Note: the PDK is modified. The flow below ran on IHP SG13G2 with a modified .lib file, in which the cells' delays, pin capacitances and power were randomly rescaled. The results are therefore not those of the original IHP SG13G2. The other PDK files (.lef, .gds, wire RC) are unchanged.

==> config.mk <==
export PLATFORM = ihp-sg13g2
export DESIGN_NAME = general_multiplier_flat
export DESIGN_NICKNAME = d
export VERILOG_FILES = /design/src/rtl/general_multiplier_if.sv /design/src/rtl/general_multiplier.sv /design/src/flat_wrapper.sv
export SDC_FILE = /design/constraint.sdc
export NUM_CORES = 1
export LEC_CHECK = 0
export ABC_AREA = 1
export BUFFER_PORTS_ARGS = -buffer_cell sg13g2_buf_2
export CAP_MARGIN = 25
export CELL_PAD_IN_SITES_DETAIL_PLACEMENT = 0
export CELL_PAD_IN_SITES_GLOBAL_PLACEMENT = 1
export CORE_MARGIN = 18
export CORE_UTILIZATION = 40
export DETAILED_ROUTE_END_ITERATION = 8
export HOLD_SLACK_MARGIN = 0.06
export LIB_FILES = /design/modified/sg13g2_stdcell_typ_1p20V_25C.lib
export MAX_ROUTING_LAYER = Metal4
export PLACE_DENSITY_LB_ADDON = 0.12
export SLEW_MARGIN = 20
export SYNTH_ARGS = -nofsm -noshare
export SYNTH_HDL_FRONTEND = slang
export SYNTH_SLANG_ARGS = --single-unit
==> constraint.sdc <==
create_clock -name clk -period 1.4 [get_ports clk]
set_clock_uncertainty 0.1 [all_clocks]
set_input_delay 0 -clock clk [delete_from_list [all_inputs] [get_ports clk]]
set_output_delay 0 -clock clk [all_outputs]
set_load 0.02 [all_outputs]
==> src/rtl/general_multiplier_if.sv <==
// Operand/result handshake bundle for the shift-add multiply-accumulate unit.
interface general_multiplier_if #(
  parameter int WIDTH_A = 4,
  parameter int WIDTH_B = 4
);
  logic                       start;
  logic [WIDTH_A-1:0]         Q;
  logic [WIDTH_B-1:0]         B;
  logic [WIDTH_B-1:0]         R;
  logic [WIDTH_A+WIDTH_B-1:0] P;
  logic                       busy;
  logic                       done;

  modport master (output start, Q, B, R, input P, busy, done);
  modport slave  (input start, Q, B, R, output P, busy, done);
endinterface

==> src/rtl/general_multiplier.sv <==
// Sequential shift-add multiply-accumulate, P = Q*B + R, one partial product per clock.
// state | meaning
// IDLE  | waiting for start, outputs quiet
// RUN   | WIDTH_A partial-product steps, P shows partial sums
// DONE  | result valid on P, start reloads and re-runs
module general_multiplier #(
  parameter int WIDTH_A = 4,
  parameter int WIDTH_B = 4
) (
  input logic clk,
  input logic reset,
  general_multiplier_if.slave bus
);
  localparam int W  = WIDTH_A + WIDTH_B;
  localparam int CW = $clog2(WIDTH_A + 1);
  localparam logic [CW-1:0] LAST = CW'(WIDTH_A - 1);

  typedef enum logic [1:0] {IDLE, RUN, DONE} state_t;

  state_t             state, state_nxt;
  logic [W-1:0]       acc, mcand;
  logic [WIDTH_A-1:0] qreg;
  logic [CW-1:0]      cnt;
  logic               load, step, busy, done;

  always_ff @(posedge clk) begin
    if (reset) state <= IDLE;
    else       state <= state_nxt;
  end

  always_comb begin
    state_nxt = state;
    load      = 1'b0;
    step      = 1'b0;
    busy      = 1'b0;
    done      = 1'b0;
    case (state)
      IDLE: begin
        if (bus.start) begin
          load      = 1'b1;
          state_nxt = RUN;
        end
      end
      RUN: begin
        busy = 1'b1;
        step = 1'b1;
        if (cnt == LAST) state_nxt = DONE;
      end
      DONE: begin
        done = 1'b1;
        if (bus.start) begin
          load      = 1'b1;
          state_nxt = RUN;
        end
      end
      default: state_nxt = IDLE;
    endcase
  end

  // Sum cannot exceed 2^WA*(2^WB-1), so the W-bit accumulator never wraps.
  always_ff @(posedge clk) begin
    if (reset) begin
      acc   <= '0;
      mcand <= '0;
      qreg  <= '0;
      cnt   <= '0;
    end else if (load) begin
      acc   <= {{WIDTH_A{1'b0}}, bus.R};
      mcand <= {{WIDTH_A{1'b0}}, bus.B};
      qreg  <= bus.Q;
      cnt   <= '0;
    end else if (step) begin
      if (qreg[0]) acc <= acc + mcand;
      mcand <= mcand << 1;
      qreg  <= qreg >> 1;
      cnt   <= cnt + 1'b1;
    end
  end

  assign bus.P    = acc;
  assign bus.busy = busy;
  assign bus.done = done;
endmodule

==> src/flat_wrapper.sv <==
// flat-port wrapper written by rule: the top's interface ports become plain ports
module general_multiplier_flat 
#(
  parameter int WIDTH_A = 4,
  parameter int WIDTH_B = 4
)
  (clk, reset, bus_start, bus_Q, bus_B, bus_R, bus_P, bus_busy, bus_done);
  general_multiplier_if #(.WIDTH_A(WIDTH_A), .WIDTH_B(WIDTH_B)) bus_i ();
  input logic clk;
  input logic reset;
  input wire logic [$bits(bus_i.start)-1:0] bus_start;
  input wire logic [$bits(bus_i.Q)-1:0] bus_Q;
  input wire logic [$bits(bus_i.B)-1:0] bus_B;
  input wire logic [$bits(bus_i.R)-1:0] bus_R;
  output wire logic [$bits(bus_i.P)-1:0] bus_P;
  output wire logic [$bits(bus_i.busy)-1:0] bus_busy;
  output wire logic [$bits(bus_i.done)-1:0] bus_done;
  assign bus_i.start = bus_start;
  assign bus_i.Q = bus_Q;
  assign bus_i.B = bus_B;
  assign bus_i.R = bus_R;
  assign bus_P = bus_i.P;
  assign bus_busy = bus_i.busy;
  assign bus_done = bus_i.done;
  general_multiplier #(.WIDTH_A(WIDTH_A), .WIDTH_B(WIDTH_B)) u_core (.clk(clk), .reset(reset), .bus(bus_i));
endmodule
==> ihp-sg13g2_excerpts/config.mk <==
# Some lines of ihp-sg13g2/config.mk
# The design's config.mk overrides what is set with ?=.
export DONT_USE_CELLS += \
sg13g2_lgcp_1 \
sg13g2_sighold \
sg13g2_slgcp_1 \
sg13g2_dfrbp_2
export MIN_ROUTING_LAYER    ?= Metal2
export MAX_ROUTING_LAYER    ?= Metal5
==> ihp-sg13g2_excerpts/tech.lef <==
# Some lines of ihp-sg13g2/lef/sg13g2_tech.lef
LAYER Metal2
  TYPE ROUTING ;
  DIRECTION VERTICAL ;
  PITCH 0.48 ;
  WIDTH 0.20 ;
END Metal2
LAYER Metal3
  TYPE ROUTING ;
  DIRECTION HORIZONTAL ;
  PITCH 0.42 ;
  WIDTH 0.20 ;
END Metal3
LAYER Metal4
  TYPE ROUTING ;
  DIRECTION VERTICAL ;
  PITCH 0.48 ;
  WIDTH 0.20 ;
END Metal4
LAYER Metal5
  TYPE ROUTING ;
  DIRECTION HORIZONTAL ;
  PITCH 0.42 ;
  WIDTH 0.20 ;
END Metal5
# Some lines of ihp-sg13g2/lef/sg13g2_stdcell.lef
SITE CoreSite
  CLASS CORE ;
  SIZE 0.48 BY 3.78 ;
END CoreSite
==> ihp-sg13g2_excerpts/setRC.tcl <==
# Some lines of ihp-sg13g2/setRC.tcl
# kohm/um and pF/um, for estimates until the routed wires are extracted.
set_layer_rc -layer Metal2 -resistance 2.53519E-03 -capacitance 1.69121E-04
set_layer_rc -layer Metal3 -resistance 1.54329E-03 -capacitance 1.82832E-04
set_layer_rc -layer Metal4 -resistance 6.31424E-04 -capacitance 1.66454E-04
set_layer_rc -layer Metal5 -resistance 6.84051E-04 -capacitance 8.57431E-05
set_wire_rc -signal -resistance 2.07259E-03 -capacitance 1.73072E-04
set_wire_rc -clock -resistance 2.48603E-03 -capacitance 1.44812E-04
==> ihp-sg13g2_excerpts/modified/cells.lib <==
/* modified .lib: these are not the original PDK's values */
/* An excerpt, not the whole library; the values are the modified ones that the flow read. It holds,
   for a selection of cell families, the type with the most instances after synthesis of run 1. Some
   cells of the worst setup path after layout of run 1 are included. Some of that path's arcs have
   their delay table, with only the index points near the path's slews and loads. Where several
   tables fit an arc's edges, the slowest sets its delay; tables that set no delay on this path are
   left out. The other tables are samples, cut to their first index points. Everything else is left
   out. */
/* /design/modified/sg13g2_stdcell_typ_1p20V_25C.lib (modified) */
library (sg13g2_stdcell_typ_1p20V_25C) {
  delay_model : table_lookup;
  capacitive_load_unit (1,pf);
  leakage_power_unit : "1pW";
  time_unit : "1ns";
  voltage_unit : "1V";
  nom_voltage : 1.2;
  power_lut_template (POWER_7x7ds1) {
    variable_1 : input_transition_time;
    variable_2 : total_output_net_capacitance;
  }
  lu_table_template (TIMING_DELAY_7x7ds1) {
    variable_1 : input_net_transition;
    variable_2 : total_output_net_capacitance;
  }
  power_lut_template (passive_POWER_7x1ds1) {
    variable_1 : input_transition_time;
  }
  cell (sg13g2_a21o_1) {
    area : 12.7008;
    cell_leakage_power : 156.713;
    pin (X) {
      direction : "output";
      function : "((A1*A2)+B1)";
    }
    pin (A1) {
      direction : "input";
      capacitance : 0.00358721;
    }
    pin (A2) {
      direction : "input";
      capacitance : 0.00370569;
    }
    pin (B1) {
      direction : "input";
      capacitance : 0.00347375;
    }
  }
  cell (sg13g2_a221oi_1) {
    area : 14.5152;
    pin (Y) {
      direction : "output";
      function : "!((A1*A2)+(B1*B2)+C1)";
      timing () {
        related_pin : "C1";
        timing_sense : negative_unate;
        timing_type : combinational;
        when : "(!A1 * !A2 * B1 * !B2)";
        cell_fall (TIMING_DELAY_7x7ds1) {
          index_1 ("0.0186, 0.0966");
          index_2 ("0.001, 0.0234, 0.039");
          values ( \
            "0.0322126, 0.0981236, 0.142497", \
            "0.0643151, 0.15775, 0.205678" \
          );
        }
      }
    }
    pin (A1) {
      direction : "input";
      capacitance : 0.00391585;
    }
    pin (A2) {
      direction : "input";
      capacitance : 0.00396326;
    }
    pin (B1) {
      direction : "input";
      capacitance : 0.00386038;
    }
    pin (B2) {
      direction : "input";
      capacitance : 0.00398718;
    }
    pin (C1) {
      direction : "input";
      capacitance : 0.00376979;
    }
  }
  cell (sg13g2_and3_1) {
    area : 12.7008;
    cell_leakage_power : 227.326;
    pin (X) {
      direction : "output";
      function : "(A*B*C)";
      timing () {
        related_pin : "A";
        timing_sense : positive_unate;
        timing_type : combinational;
        cell_rise (TIMING_DELAY_7x7ds1) {
          index_1 ("0.0186, 0.0966, 0.174");
          index_2 ("0.001, 0.0234, 0.039");
          values ( \
            "0.0782133, 0.143992, 0.18224", \
            "0.105879, 0.172102, 0.2106", \
            "0.126019, 0.193577, 0.232094" \
          );
        }
      }
    }
    pin (A) {
      direction : "input";
      capacitance : 0.00327108;
    }
    pin (B) {
      direction : "input";
      capacitance : 0.00324359;
    }
    pin (C) {
      direction : "input";
      capacitance : 0.003254;
    }
  }
  cell (sg13g2_buf_1) {
    area : 7.2576;
    cell_leakage_power : 112.523;
    pin (X) {
      direction : "output";
      function : "A";
    }
    pin (A) {
      direction : "input";
      capacitance : 0.00316875;
    }
  }
  cell (sg13g2_dfrbpq_1) {
    area : 48.9888;
    cell_leakage_power : 872.982;
    pin (Q) {
      direction : "output";
      function : "IQ";
      timing () {
        related_pin : "CLK";
        timing_sense : non_unate;
        timing_type : rising_edge;
        cell_rise (TIMING_DELAY_7x7ds1) {
          index_1 ("0.0186, 0.0966");
          index_2 ("0.001, 0.0234, 0.039");
          values ( \
            "0.123486, 0.175029, 0.209249", \
            "0.153168, 0.205165, 0.239476" \
          );
        }
      }
    }
    pin (CLK) {
      direction : "input";
      capacitance : 0.00382216;
      internal_power () {
        rise_power (passive_POWER_7x1ds1) {
          index_1 ("0.0186, 0.0966, 0.174");
          values ( \
            "0.00784323, 0.00756895, 0.0075877" \
          );
        }
      }
    }
    pin (D) {
      direction : "input";
      capacitance : 0.00195908;
    }
    pin (RESET_B) {
      direction : "input";
      capacitance : 0.00701959;
    }
    ff (IQ,IQN) {
      clear : "RESET_B'";
      clocked_on : "CLK";
      next_state : "D";
    }
  }
  cell (sg13g2_dlygate4sd3_1) {
    area : 16.3296;
    pin (X) {
      direction : "output";
      function : "A";
      timing () {
        related_pin : "A";
        timing_sense : positive_unate;
        timing_type : combinational;
        cell_rise (TIMING_DELAY_7x7ds1) {
          index_1 ("0.0186, 0.0966");
          index_2 ("0.001, 0.0234");
          values ( \
            "0.248437, 0.304528", \
            "0.277682, 0.3338" \
          );
        }
      }
    }
    pin (A) {
      direction : "input";
      capacitance : 0.00210245;
    }
  }
  cell (sg13g2_inv_1) {
    area : 5.4432;
    cell_leakage_power : 93.2447;
    pin (Y) {
      direction : "output";
      function : "!(A)";
      internal_power () {
        related_pin : "A";
        rise_power (POWER_7x7ds1) {
          index_1 ("0.0186, 0.0966, 0.174");
          index_2 ("0.001, 0.0234, 0.039");
          values ( \
            "0.00107804, 0.0013863, 0.00138206", \
            "0.00107772, 0.0012147, 0.00126913", \
            "0.00120799, 0.00117516, 0.00120804" \
          );
        }
      }
    }
    pin (A) {
      direction : "input";
      capacitance : 0.0031542;
    }
  }
  cell (sg13g2_inv_2) {
    area : 7.2576;
    pin (Y) {
      direction : "output";
      function : "!(A)";
      timing () {
        related_pin : "A";
        timing_sense : negative_unate;
        timing_type : combinational;
        cell_fall (TIMING_DELAY_7x7ds1) {
          index_1 ("0.0186, 0.0966");
          index_2 ("0.001, 0.0468");
          values ( \
            "0.0162646, 0.0673669", \
            "0.032165, 0.110214" \
          );
        }
      }
    }
    pin (A) {
      direction : "input";
      capacitance : 0.00624237;
    }
  }
  cell (sg13g2_nand2_1) {
    area : 7.2576;
    cell_leakage_power : 93.4324;
    pin (Y) {
      direction : "output";
      function : "!(A*B)";
      timing () {
        related_pin : "A";
        timing_sense : negative_unate;
        timing_type : combinational;
        cell_rise (TIMING_DELAY_7x7ds1) {
          index_1 ("0.0186, 0.0966");
          index_2 ("0.001, 0.0234");
          values ( \
            "0.0190831, 0.0729627", \
            "0.0367127, 0.108791" \
          );
        }
      }
    }
    pin (A) {
      direction : "input";
      capacitance : 0.00401144;
    }
    pin (B) {
      direction : "input";
      capacitance : 0.00413959;
    }
  }
  cell (sg13g2_nor2_1) {
    area : 7.2576;
    cell_leakage_power : 110.288;
    pin (Y) {
      direction : "output";
      function : "!(A+B)";
    }
    pin (A) {
      direction : "input";
      capacitance : 0.00398329;
    }
    pin (B) {
      direction : "input";
      capacitance : 0.00382397;
    }
  }
  cell (sg13g2_nor2b_1) {
    area : 9.072;
    pin (Y) {
      direction : "output";
      function : "!(A+!B_N)";
      timing () {
        related_pin : "A";
        timing_sense : negative_unate;
        timing_type : combinational;
        cell_rise (TIMING_DELAY_7x7ds1) {
          index_1 ("0.0186, 0.0966");
          index_2 ("0.001, 0.0234, 0.039");
          values ( \
            "0.0335559, 0.159684, 0.245343", \
            "0.0553414, 0.193192, 0.278961" \
          );
        }
      }
    }
    pin (A) {
      direction : "input";
      capacitance : 0.00382976;
    }
    pin (B_N) {
      direction : "input";
      capacitance : 0.00296837;
    }
  }
  cell (sg13g2_o21ai_1) {
    area : 9.072;
    cell_leakage_power : 173.497;
    pin (Y) {
      direction : "output";
      function : "!((A1+A2)*B1)";
      timing () {
        related_pin : "A1";
        timing_sense : negative_unate;
        timing_type : combinational;
        cell_rise (TIMING_DELAY_7x7ds1) {
          index_1 ("0.0186, 0.0966, 0.174");
          index_2 ("0.001, 0.0234, 0.039");
          values ( \
            "0.05481, 0.183374, 0.271407", \
            "0.0781856, 0.209946, 0.298211", \
            "0.0933849, 0.232687, 0.321275" \
          );
        }
      }
      internal_power () {
        related_pin : "B1";
        rise_power (POWER_7x7ds1) {
          index_1 ("0.0186, 0.0966, 0.174");
          index_2 ("0.001, 0.0234, 0.039");
          values ( \
            "0.00191602, 0.00249704, 0.00248842", \
            "0.0017425, 0.00223001, 0.0022741", \
            "0.00191025, 0.00206635, 0.00222062" \
          );
        }
      }
    }
    pin (A1) {
      direction : "input";
      capacitance : 0.00333783;
    }
    pin (A2) {
      direction : "input";
      capacitance : 0.00330719;
    }
    pin (B1) {
      direction : "input";
      capacitance : 0.00317753;
    }
  }
  cell (sg13g2_tiehi) {
    area : 7.2576;
    cell_leakage_power : 59.8081;
    pin (L_HI) {
      direction : "output";
      function : "1";
    }
  }
  cell (sg13g2_xor2_1) {
    area : 14.5152;
    cell_leakage_power : 225.477;
    pin (X) {
      direction : "output";
      function : "(A^B)";
      timing () {
        related_pin : "A";
        timing_sense : non_unate;
        timing_type : combinational;
        cell_rise (TIMING_DELAY_7x7ds1) {
          index_1 ("0.0186, 0.0966, 0.174");
          index_2 ("0.001, 0.0234");
          values ( \
            "0.0657733, 0.213547", \
            "0.0978204, 0.250619", \
            "0.117432, 0.281826" \
          );
        }
      }
    }
    pin (A) {
      direction : "input";
      capacitance : 0.00608999;
    }
    pin (B) {
      direction : "input";
      capacitance : 0.00544375;
    }
  }
}
The following results are with the modified .lib, not the original.
# The excerpt's cells in the synthesized netlist of run 1
# cell n area_um2
set synth_cell_usage {}
lappend synth_cell_usage {inv_1 32 174.2}
lappend synth_cell_usage {dfrbpq_1 25 1224.7}
lappend synth_cell_usage {o21ai_1 22 199.6}
lappend synth_cell_usage {nand2_1 21 152.4}
lappend synth_cell_usage {nor2_1 10 72.6}
lappend synth_cell_usage {a21o_1 7 88.9}
lappend synth_cell_usage {xor2_1 6 87.1}
lappend synth_cell_usage {a221oi_1 5 72.6}
lappend synth_cell_usage {nor2b_1 4 36.3}
lappend synth_cell_usage {buf_1 2 14.5}
lappend synth_cell_usage {inv_2 2 14.5}
lappend synth_cell_usage {and3_1 1 12.7}
lappend synth_cell_usage {tiehi 1 7.3}
lappend synth_cell_usage {{types not in the excerpt (10)} 40 417.3}
lappend synth_cell_usage {{all cells} 178 2574.6}

# Slew, load and delay along the final worst setup path of run 1
# Loads are pin plus wire capacitance. Wire resistance can move a delay away from a plain table lookup.
dict set report layout_launch {
  kind {reg2reg}
  launch_clk_at_ns 0.1421
}
# cell pins edges wire_delay_in_ns input_slew_ns load_cap_pF arc_delay_ns out_arrival_ns
set layout_path_arcs {}
lappend layout_path_arcs {dfrbpq_1 {CLK -> Q} {rise -> rise} 0.0000 0.0381 0.0174 0.1686 0.3107}
lappend layout_path_arcs {inv_2 {A -> Y} {rise -> fall} 0.0001 0.0620 0.0133 0.0428 0.3537}
lappend layout_path_arcs {nand2_1 {A -> Y} {fall -> rise} 0.0001 0.0308 0.0073 0.0378 0.3915}
lappend layout_path_arcs {buf_1 {A -> X} {rise -> rise} 0.0000 0.0350 0.0464 0.1338 0.5254}
lappend layout_path_arcs {nand2_2 {B -> Y} {rise -> fall} 0.0007 0.1395 0.0122 0.0797 0.6057}
lappend layout_path_arcs {buf_1 {A -> X} {fall -> fall} 0.0001 0.0493 0.0372 0.1093 0.7151}
lappend layout_path_arcs {nor2b_1 {A -> Y} {fall -> rise} 0.0003 0.0867 0.0070 0.0890 0.8044}
lappend layout_path_arcs {a221oi_1 {C1 -> Y} {rise -> fall} 0.0001 0.0796 0.0044 0.0707 0.8752}
lappend layout_path_arcs {nor2_1 {B -> Y} {fall -> rise} 0.0000 0.1029 0.0045 0.0782 0.9534}
lappend layout_path_arcs {dlygate4sd3_1 {A -> X} {rise -> rise} 0.0000 0.0655 0.0051 0.2763 1.2297}
dict set report layout_path_end {
  t_arrival_ns 1.2298
  t_required_ns 1.3566
  path_slack_ns 0.1268
}

The following results are with the modified .lib, not the original.
==> results of run 1 <==
-- layer usage --
layer / global-route usage / part of all wire / routed length (µm)
Metal4: 0 / 0.0086 / 39
Metal5: - / 0 / 0
Metal2: 0.128 / 0.58 / 2650
Metal3: 0.0741 / 0.41 / 1840
-- worst min-delay path, delay by kind of cell --
| family | cells | cell delay (ps) |
|---|---|---|
| buffers and inverters | 2 | 320 |
| AND/OR/NAND/NOR | 1 | 40 |
-- worst min path at each step --
stage / end / slack, ps
after global routing: u_core.state[0] / 150
after detailed placement: u_core.qreg[0] / 30
after global placement: u_core.qreg[0] / 30
after floorplan: u_core.mcand[3] / -50
after CTS: u_core.mcand[3] / 140
final: u_core.mcand[3] / 140
-- logic make-up (layout without fill, tap and decap cells) --
logic type                count (synthesis)  in the layout  synth area share
xor gates and xnor gates                  9              9            0.0507
DFF                                      25             25             0.476
AOI/OAI and AO/OA                        39             39             0.158
and+or+nand+nor                          66             66             0.225
other                                     1             25           0.00282
buffers and inverters                    38             91            0.0881
-- metrics by stage --
| stage | area (µm²) | total power, mW |
|---|---|---|
| finish | 3340 | 1.25 |
| global route | 3340 | 1.33 |
| CTS | 3330 | 1.27 |
| detailed placement | 3000 | 0.930 |
| global placement | 3000 | 0.925 |
| floorplan | 2750 | 0.877 |
-- flip-flops by register name, indices dropped and copies added (netlist names) --
name / flops
u_core.bus.P: 8
u_core.cnt: 3
u_core.mcand: 8
u_core.qreg: 4
u_core.state: 2
-- power breakdown --
part	switching [mW]	internal (mW)
Combinational	0.118	0.0719
Clock	0.200	0.113
Sequential	0.0272	0.723
Total	0.345	0.909
-- layout make-up --
class / instances / area [µm²]
multi-input cells: 114 / 1120
inverters: 34 / 189
repair buffers: 49 / 528
tie cells: 25 / 181
clock buffers: 8 / 99.8
flip-flops and latches: 25 / 1220
fillers: 359 / 2690
-- repair_timing --
| action | CTS | global route |
|---|---|---|
| endpoints found under the setup margin | 0 | 1 |
| endpoints found under the hold margin | 14 | 0 |
| hold buffers | 14 | 0 |
| setup buffers | 0 | 1 |
-- placed cells by master, fill, tap and decap left out, types with 5 or more instances in the layout --
cell / instances
buf_4: 5
o21ai_1: 22
buf_2: 28
nand3_1: 6
inv_1: 32
nand2_1: 21
buf_1: 10
a21oi_1: 5
a21o_1: 7
tiehi: 25
dlygate4sd3_1: 14
a221oi_1: 5
xor2_1: 6
nand2_2: 14
dfrbpq_1: 25
nor2_1: 10
==> results.md, run 1 <==
- Ranking of synthesized cells by area: dfrbpq_1, o21ai_1, inv_1
- Reg2reg start: u_core.state[0]
- Cells after DPL: 232
- Root buf cell: buf_4
- Post-synth top cells: inv_1, dfrbpq_1, o21ai_1, nand2_1, nand2_2
- Die ar.: 0.0135 mm²
- DR WL/cell: 17.7 µm
- Final Hold Fails: 0
- Post-Syn Instances: 178
- Synth unique cells: 23
- Max-fanout violation count: 0
- Die height: 116 µm
- Status: complete, no violations
- Routed via count: 1214
- TritonCTS Buffers: 5
- Reg2reg path depth: 9
- Port buffer count: 24
- CTS Sinks: 25
- Clk Latency, worst-skew pair: 150 ps
- Bufs and invs on worst path: 4
- Count leader, synth: inv_1
- FF-to-FF setup slack: 130 ps
- Worst-margin pin slew: 339 ps
- Hold path startpoint: reset
- Final setup viols: 0
- Setup tns final: 0 ps
- Fin. max-slew vios: 0
- Largest delay share family, worst path: buffers and inverters
- Pwr dens: 376 mW/mm²
- Tmin final: 1270 ps
- Area leader, netlist: dfrbpq_1
- Critical path type: flip-flop to flip-flop
- Crit start category: flip-flop
- Crit Path Max Fanout: 7
- Number of diodes: 0
- Post-layout util: 0.554
- Number of DRC markers in iteration 0: 54
- Yosys top cell area share: 0.476
- Post-DR vias/cell: 4.76
- Ordered list of cells on the worst path: inv_2, nand2_1, buf_1, nand2_2, buf_1, nor2b_1, a221oi_1, nor2_1, dlygate4sd3_1
- Post-route ant nets: 0
- Share of post-route cells with drive strength above 1: 0.200
- Std-Cell Rows: 20
- Vias in the first global route: 1280
- Width of the chip: 116 µm
- Critical path startpoint: u_core.state[0]
- Cell area after synthesis: 0.00257 mm²
- CTS H-tree depth: 2
- All-layer global routing usage: 0.0680
- Max cap viols: 0
- Levels on crit path: 9
- Top cell by count, worst path: buf_1
- CP Capture Point: u_core.qreg[0]
- Post-route clock period utilization: 0.909
- Clk slew on worst S/H paths: 40 ps
- DP Worst Slack: 214 ps
- Routability Congestion: 0.594
- Non-filler cells, final: 255
- Worst Slack Setup Final: 127 ps
- Slew HR: 0.865
- Congestion Overflow GR: 0
- RSZ-0062 raised after global routing: false
- Arrival time worst endpoint: 1230 ps
- Largest net degree at the start of global routing: 9
- Peak supply drop: 0.00224 V
- Worst hold path type: input port to flip-flop
- Starting density of the core: 0.427
- DRC errors left: 0
- PostCTS Resize Cnt: 0
- Worst reg2reg path endpoint: u_core.qreg[0]
- I/O Pins: 25
- DR pass1 iterations: 4
- Syn. warnings: 1
- Initial antenna violation count: 0
- First-pass GRT wire length: 7470 µm
- Crit. End Element: flip-flop
- P_leak: 199 nW
- Crit-path slowest cell: dlygate4sd3_1
- Fmax: 785 MHz
- Post-Route WL: 4530 µm
- Area of the core: 0.00602 mm²
- Synthesized area per cell: 14.5 µm²
- Tap cells: 0
- CTS max path bufs: 2
- Layout net count: 269
- Worst hold slack: 145 ps
- Post-synthesis register bit count: 25
- Area Growth Syn to Fin: 29.7%
- Most used flip-flop cell after synthesis: dfrbpq_1
- Worst path required time: 1360 ps
- Slowest stage delay, CP: 280 ps
- Hold path depth: 3
- CTS tree: built
- Post-synthesis sequential area ratio: 0.476
- Post-DP HPWL: 3470 µm
(Power assumes the default switching activity.)
==> run 2: changes to the inputs <==
clock period = 1.5 ns   (was 1.4 ns; I/O delays follow)
The following results are with the modified .lib, not the original.
==> run 2 against run 1 <==
  * Design area down 0.49%
  * Register-to-register slack better by 80 ps
  * Clock power down 7.3%
  * Cell count down 0.78%
  * Highest routed layer unchanged
  * Worst setup slack better by 78 ps
  * Largest cell class unchanged
  * Non-clock buffer count down 2
  * Maximum frequency down 1.7%
==> results.md, run 2 (synthesis results as in run 1) <==
- Peak supply drop: 0.00524 V (+130%)
- Post-route clock period utilization: 0.863 (-0.0460)
- I/O Pins: 25 (unchanged)
- Initial antenna violation count: 0 (unchanged)
- Routed via count: 1230 (+1.3%)
- Non-filler cells, final: 253 (-0.78%)
- Crit Path Max Fanout: 7 (unchanged)
- Clk Latency, worst-skew pair: 150 ps (about the same)
- Comb power frac: 0.151 (about the same)
- DR pass1 iterations: 4 (unchanged)
- Worst-margin pin slew: 340 ps (+1.50 ps)
- Worst hold path type: input port to flip-flop
- Tap cells: 0 (unchanged)
- CTS Hold Buffers Added: 14 (unchanged)
- Max-fanout violation count: 0 (unchanged)
- Width of the chip: 116 µm (unchanged)
- Pwr dens: 352 mW/mm² (-6.3%)
- Final Cell Area: 0.00332 mm² (-0.49%)
- PostCTS Resize Cnt: 0 (unchanged)
- Tmin final: 1300 ps (+22.0 ps)
- Port buffer count: 24 (unchanged)
- Fmax: 772 MHz (-1.7%)
- Congestion Overflow GR: 0 (unchanged)
- Area Growth Syn to Fin: 29.0%
- Largest net degree at the start of global routing: 9 (unchanged)
- Fin. max-slew vios: 0 (unchanged)
- Vias in the first global route: 1275 (-0.39%)
- CTS Sinks: 25 (unchanged)
- Post-layout util: 0.552 (-0.00271)
- Crit. End Element: flip-flop
- DR WL/cell: 18.1 µm (+2.0%)
- Cells after DPL: 231 (-0.43%)
- Fill count: 351 (-2.2%)
- Sw Pwr: 0.322 mW (-6.8%)
- Critical path type: flip-flop to flip-flop
- Post-DR vias/cell: 4.86 (+2.1%)
- Std-Cell Rows: 20 (unchanged)
- Layout net count: 267 (-0.74%)
- All-layer global routing usage: 0.0689 (+0.000939)
- Status: complete, no violations
- Number of DRC markers in iteration 0: 98 (+81%)
- TritonCTS Buffers: 5 (unchanged)
- RSZ-0062 raised after global routing: false
- CTS H-tree depth: 2 (unchanged)
- Clk slew on worst S/H paths: 40 ps (about the same)
- Switching Share: 0.275 (about the same)
- Worst path required time: 1460 ps (+100 ps)
- Post-Route WL: 4580 µm (+1.2%)
- First-pass GRT wire length: 7610 µm (+1.9%)
- Starting density of the core: 0.427 (unchanged)
- Final Total Pwr: 1.17 mW (-6.8%)
- Setup bufs post-CTS: 0 (unchanged)
- Share of post-route cells with drive strength above 1: 0.198 (-0.00237)
- Sequential share of power: 0.600 (about the same)
- Setup tns final: 0 ps (unchanged)
- Commonest non-fill, non-tap cell in the layout: inv_1
- Int Power: 0.847 mW (-6.8%)
- CTS tree: built
- P_leak: 201 nW (+0.69%)
- Number of diodes: 0 (unchanged)
- DRC errors left: 0 (unchanged)
- Post-route ant nets: 0 (unchanged)
- Root buf cell: buf_4
- Area of the core: 0.00602 mm² (unchanged)
- Post-DP HPWL: 3530 µm (+1.6%)
- Final setup viols: 0 (unchanged)
- Slew HR: 0.864 (about the same)
- Max cap viols: 0 (unchanged)
- Die ar.: 0.0135 mm² (unchanged)
- Leading cell types in the layout, fill and taps excluded: inv_1, buf_2, dfrbpq_1, tiehi, o21ai_1
- Crit start category: flip-flop
- CTS max path bufs: 2 (unchanged)
- Clock power share: 0.249 (about the same)
- Die height: 116 µm (unchanged)
- Arrival time worst endpoint: 1250 ps (+20 ps)
- Post-DP Area: 0.00299 mm² (-0.30%)
- Final Hold Fails: 0 (unchanged)
- Routability Congestion: 0.579 (-2.5%)
run 2: cell count changes in the layout (fill, tap and decap cells not counted), sizes merged:
cell and change:
buf -2
run 2: path summary, 6_finish.rpt:
kind	startpoint	endpoint	slack [ps]	cells after the start
worst max-delay path	u_core.state[0]	u_core.mcand[3]	200	9
worst min-delay path	reset	u_core.qreg[0]	150	3
worst max register to register	u_core.state[0]	u_core.mcand[3]	200	9
worst min register to register	u_core.bus.P[0]	u_core.bus.P[0]	190	2
run 2: worst max-delay path: stages, from the launching register on:
cell and delay, ps:
dfrbpq_1 170, inv_2 40, nor2_2 110, buf_1 140, inv_2 100, nand2_2 60, nor2b_1 40, a221oi_1 110
nor2_1 60, dlygate4sd3_1 270
run 2: per-layer routing:
metal   GRT usage  wire length, µm  up-vias
Metal5          -                0        -
Metal3     0.0717             1820       18
Metal1          -                -      708
Metal4          0               73        0
Metal2      0.134             2690      504
run 2: final cells by class:
class	instances	area, µm²	area share
tie cells	25	181	0.0546
multi-input cells	114	1120	0.336
flip-flops and latches	25	1220	0.369
inverters	34	189	0.0568
repair buffers	47	512	0.154
clock buffers	8	99.8	0.0300
run 2: power groups by stage:
stage	combinational, mW	sequential [mW]	clock [mW]
global route	0.198	0.705	0.328
finish	0.176	0.701	0.291
floorplan	0.111	0.707	0
detailed placement	0.158	0.709	0
global placement	0.155	0.707	0
CTS	0.175	0.702	0.304
run 2: through the flow:
stage	setup WS, ps	hold slack [ps]
global route	36.6	145
detailed placement	285	34.7
finish	205	146
floorplan	341	-51.4
CTS	188	143
global placement	342	29.3
==> run 3: changes to the inputs <==
BUFFER_PORTS_ARGS = -buffer_cell sg13g2_buf_4   (was -buffer_cell sg13g2_buf_2)
The following results are with the modified .lib, not the original.
==> run 3 against run 2 <==
  * Non-clock buffer count decreased by 1
  * First-iteration DRC count down 57%
  * Via count up 0.33%
  * Clock power hardly changed
  * Flip-flop and latch count unchanged
  * Critical path depth decreased by 2
==> results.md, run 3 (synthesis results as in run 1) <==
- Worst-margin pin slew: 312 ps (-28.3 ps)
- RSZ-0062 raised after global routing: false
- Max cap viols: 0 (unchanged)
- Number of DRC markers in iteration 0: 42 (-57%)
- Crit-path slowest cell: dlygate4sd3_1
- Status: complete, no violations
- Final Cell Area: 0.00345 mm² (+3.8%)
- Largest net degree at the start of global routing: 9 (unchanged)
- First-pass GRT wire length: 7580 µm (-0.38%)
- Max-fanout violation count: 0 (unchanged)
- Post-route clock period utilization: 0.892 (+0.0288)
- TritonCTS Buffers: 5 (unchanged)
- All-layer global routing usage: 0.0678 (-0.00115)
- Clk Latency, worst-skew pair: 150 ps (about the same)
- DR WL/cell: 18.0 µm (-0.74%)
- Starting density of the core: 0.427 (unchanged)
- Commonest non-fill, non-tap cell in the layout: inv_1
- Die ar.: 0.0135 mm² (unchanged)
- I/O Pins: 25 (unchanged)
- Final Hold Fails: 0 (unchanged)
- Area of the core: 0.00602 mm² (unchanged)
- Fmax: 747 MHz (-3.2%)
- Port buffer count: 24 (unchanged)
- Slew HR: 0.876 (+0.0113)
- Routed via count: 1234 (+0.33%)
- Crit Path Max Fanout: 8 (+1)
- Slowest stage delay, CP: 270 ps (about the same)
- Congestion Overflow GR: 0 (unchanged)
- Leading cell types in the layout, fill and taps excluded: inv_1, buf_4, dfrbpq_1, tiehi, o21ai_1
- Layout net count: 266 (-0.37%)
- Die height: 116 µm (unchanged)
- Crit. End Element: flip-flop
- Largest delay share family, worst path: buffers and inverters
- Metal4 WL post-DR: 42 µm (-42%)
- Tap cells: 0 (unchanged)
- CTS H-tree depth: 2 (unchanged)
- Post-DP Area: 0.00312 mm² (+4.1%)
- Arrival time worst endpoint: 1290 ps (+40 ps)
- Clk slew on worst S/H paths: 40 ps (about the same)
- Post-DP HPWL: 3480 µm (-1.3%)
- Initial antenna violation count: 0 (unchanged)
- Critical path type: flip-flop to flip-flop
- CTS max path bufs: 2 (unchanged)
- Vias in the first global route: 1318 (+3.4%)
- Width of the chip: 116 µm (unchanged)
- Setup tns final: 0 ps (unchanged)
- CTS tree: built
- Ordered list of cells on the worst path: inv_2, nand2_1, inv_2, buf_1, a221oi_1, nor2_1, dlygate4sd3_1
- Share of post-route cells with drive strength above 1: 0.202 (+0.00475)
- Area Growth Syn to Fin: 33.9%
- DR pass1 iterations: 4 (unchanged)
- Post-Route WL: 4530 µm (-1.1%)
- Final setup viols: 0 (unchanged)
- Post-route ant nets: 0 (unchanged)
- P_leak: 191 nW (-4.5%)
- Number of diodes: 0 (unchanged)
- Top cell by count, worst path: inv_2
- Root buf cell: buf_4
- Fin. max-slew vios: 0 (unchanged)
- Worst hold path type: input port to flip-flop
- Tmin final: 1340 ps (+43.2 ps)
- Worst path required time: 1460 ps (about the same)
- Fill count: 360 (+2.6%)
- DRC errors left: 0 (unchanged)
- Std-Cell Rows: 20 (unchanged)
- Post-route Metal2 wirelength: 2600 µm (-3.2%)
- Post-DR vias/cell: 4.90 (+0.72%)
- FF-to-FF setup slack: 160 ps (-40 ps)
- Bufs and invs on worst path: 4 (unchanged)
- Routability Congestion: 0.579 (about the same)
- Pwr dens: 342 mW/mm² (-2.9%)
- Crit start category: flip-flop
- CTS Sinks: 25 (unchanged)
- Metal3 wire len: 1880 µm (+3.6%)
- Peak supply drop: 0.00149 V (-72%)
[run 3: worst min-delay path: stages]
cell	delay, ps
dlygate4sd3_1	250
buf_4	70
nor2_1	30
[run 3: timing repair]
| action | 4_1_cts | 5_1_grt |
|---|---|---|
| endpoints found under the hold margin | 14 | 0 |
| resized for setup | 0 | 1 |
| hold buffers | 14 | 0 |
| endpoints found under the setup margin | 0 | 1 |
| setup buffers | 0 | 0 |
[run 3: area by class of cell]
type / count / area [µm²] / area share
sequential: 25 / 1220 / 0.355
multi-input combinational: 114 / 1120 / 0.324
tie: 25 / 181 / 0.0526
inverter: 34 / 191 / 0.0553
clock buffer: 8 / 99.8 / 0.0289
timing repair buffer: 46 / 635 / 0.184
[run 3: final timing paths]
kind / start / to / cells past startpoint
max: u_core.state[0] / u_core.mcand[3] / 7
max reg2reg: u_core.state[0] / u_core.mcand[3] / 7
min reg2reg: u_core.bus.P[0] / u_core.bus.P[0] / 2
min: reset / u_core.qreg[0] / 3
[run 3: per-stage QoR]
step                hold slack (ps)  power, mW  setup WS (ps)   util  cells
floorplan                     -51.4      0.819            341      -    202
finish                          136       1.18            162  0.572    252
global route                    136       1.24           38.2  0.572    252
CTS                             131       1.19           73.9  0.572    252
global placement               19.8      0.870            306  0.517    230
detailed placement             19.8      0.875            229  0.517    230
[run 3: routing by layer]
layer | GRT usage | part of all wire | vias to the layer above
Metal1 | - | - | 709
Metal2 | 0.122 | 0.58 | 519
Metal3 | 0.0782 | 0.42 | 6
Metal4 | 0 | 0.0093 | 0
Metal5 | - | 0 | -
[run 3: power by group]
group,switching [mW],internal (mW)
clock network,0.186,0.106
logic,0.110,0.0737
registers,0.0268,0.675
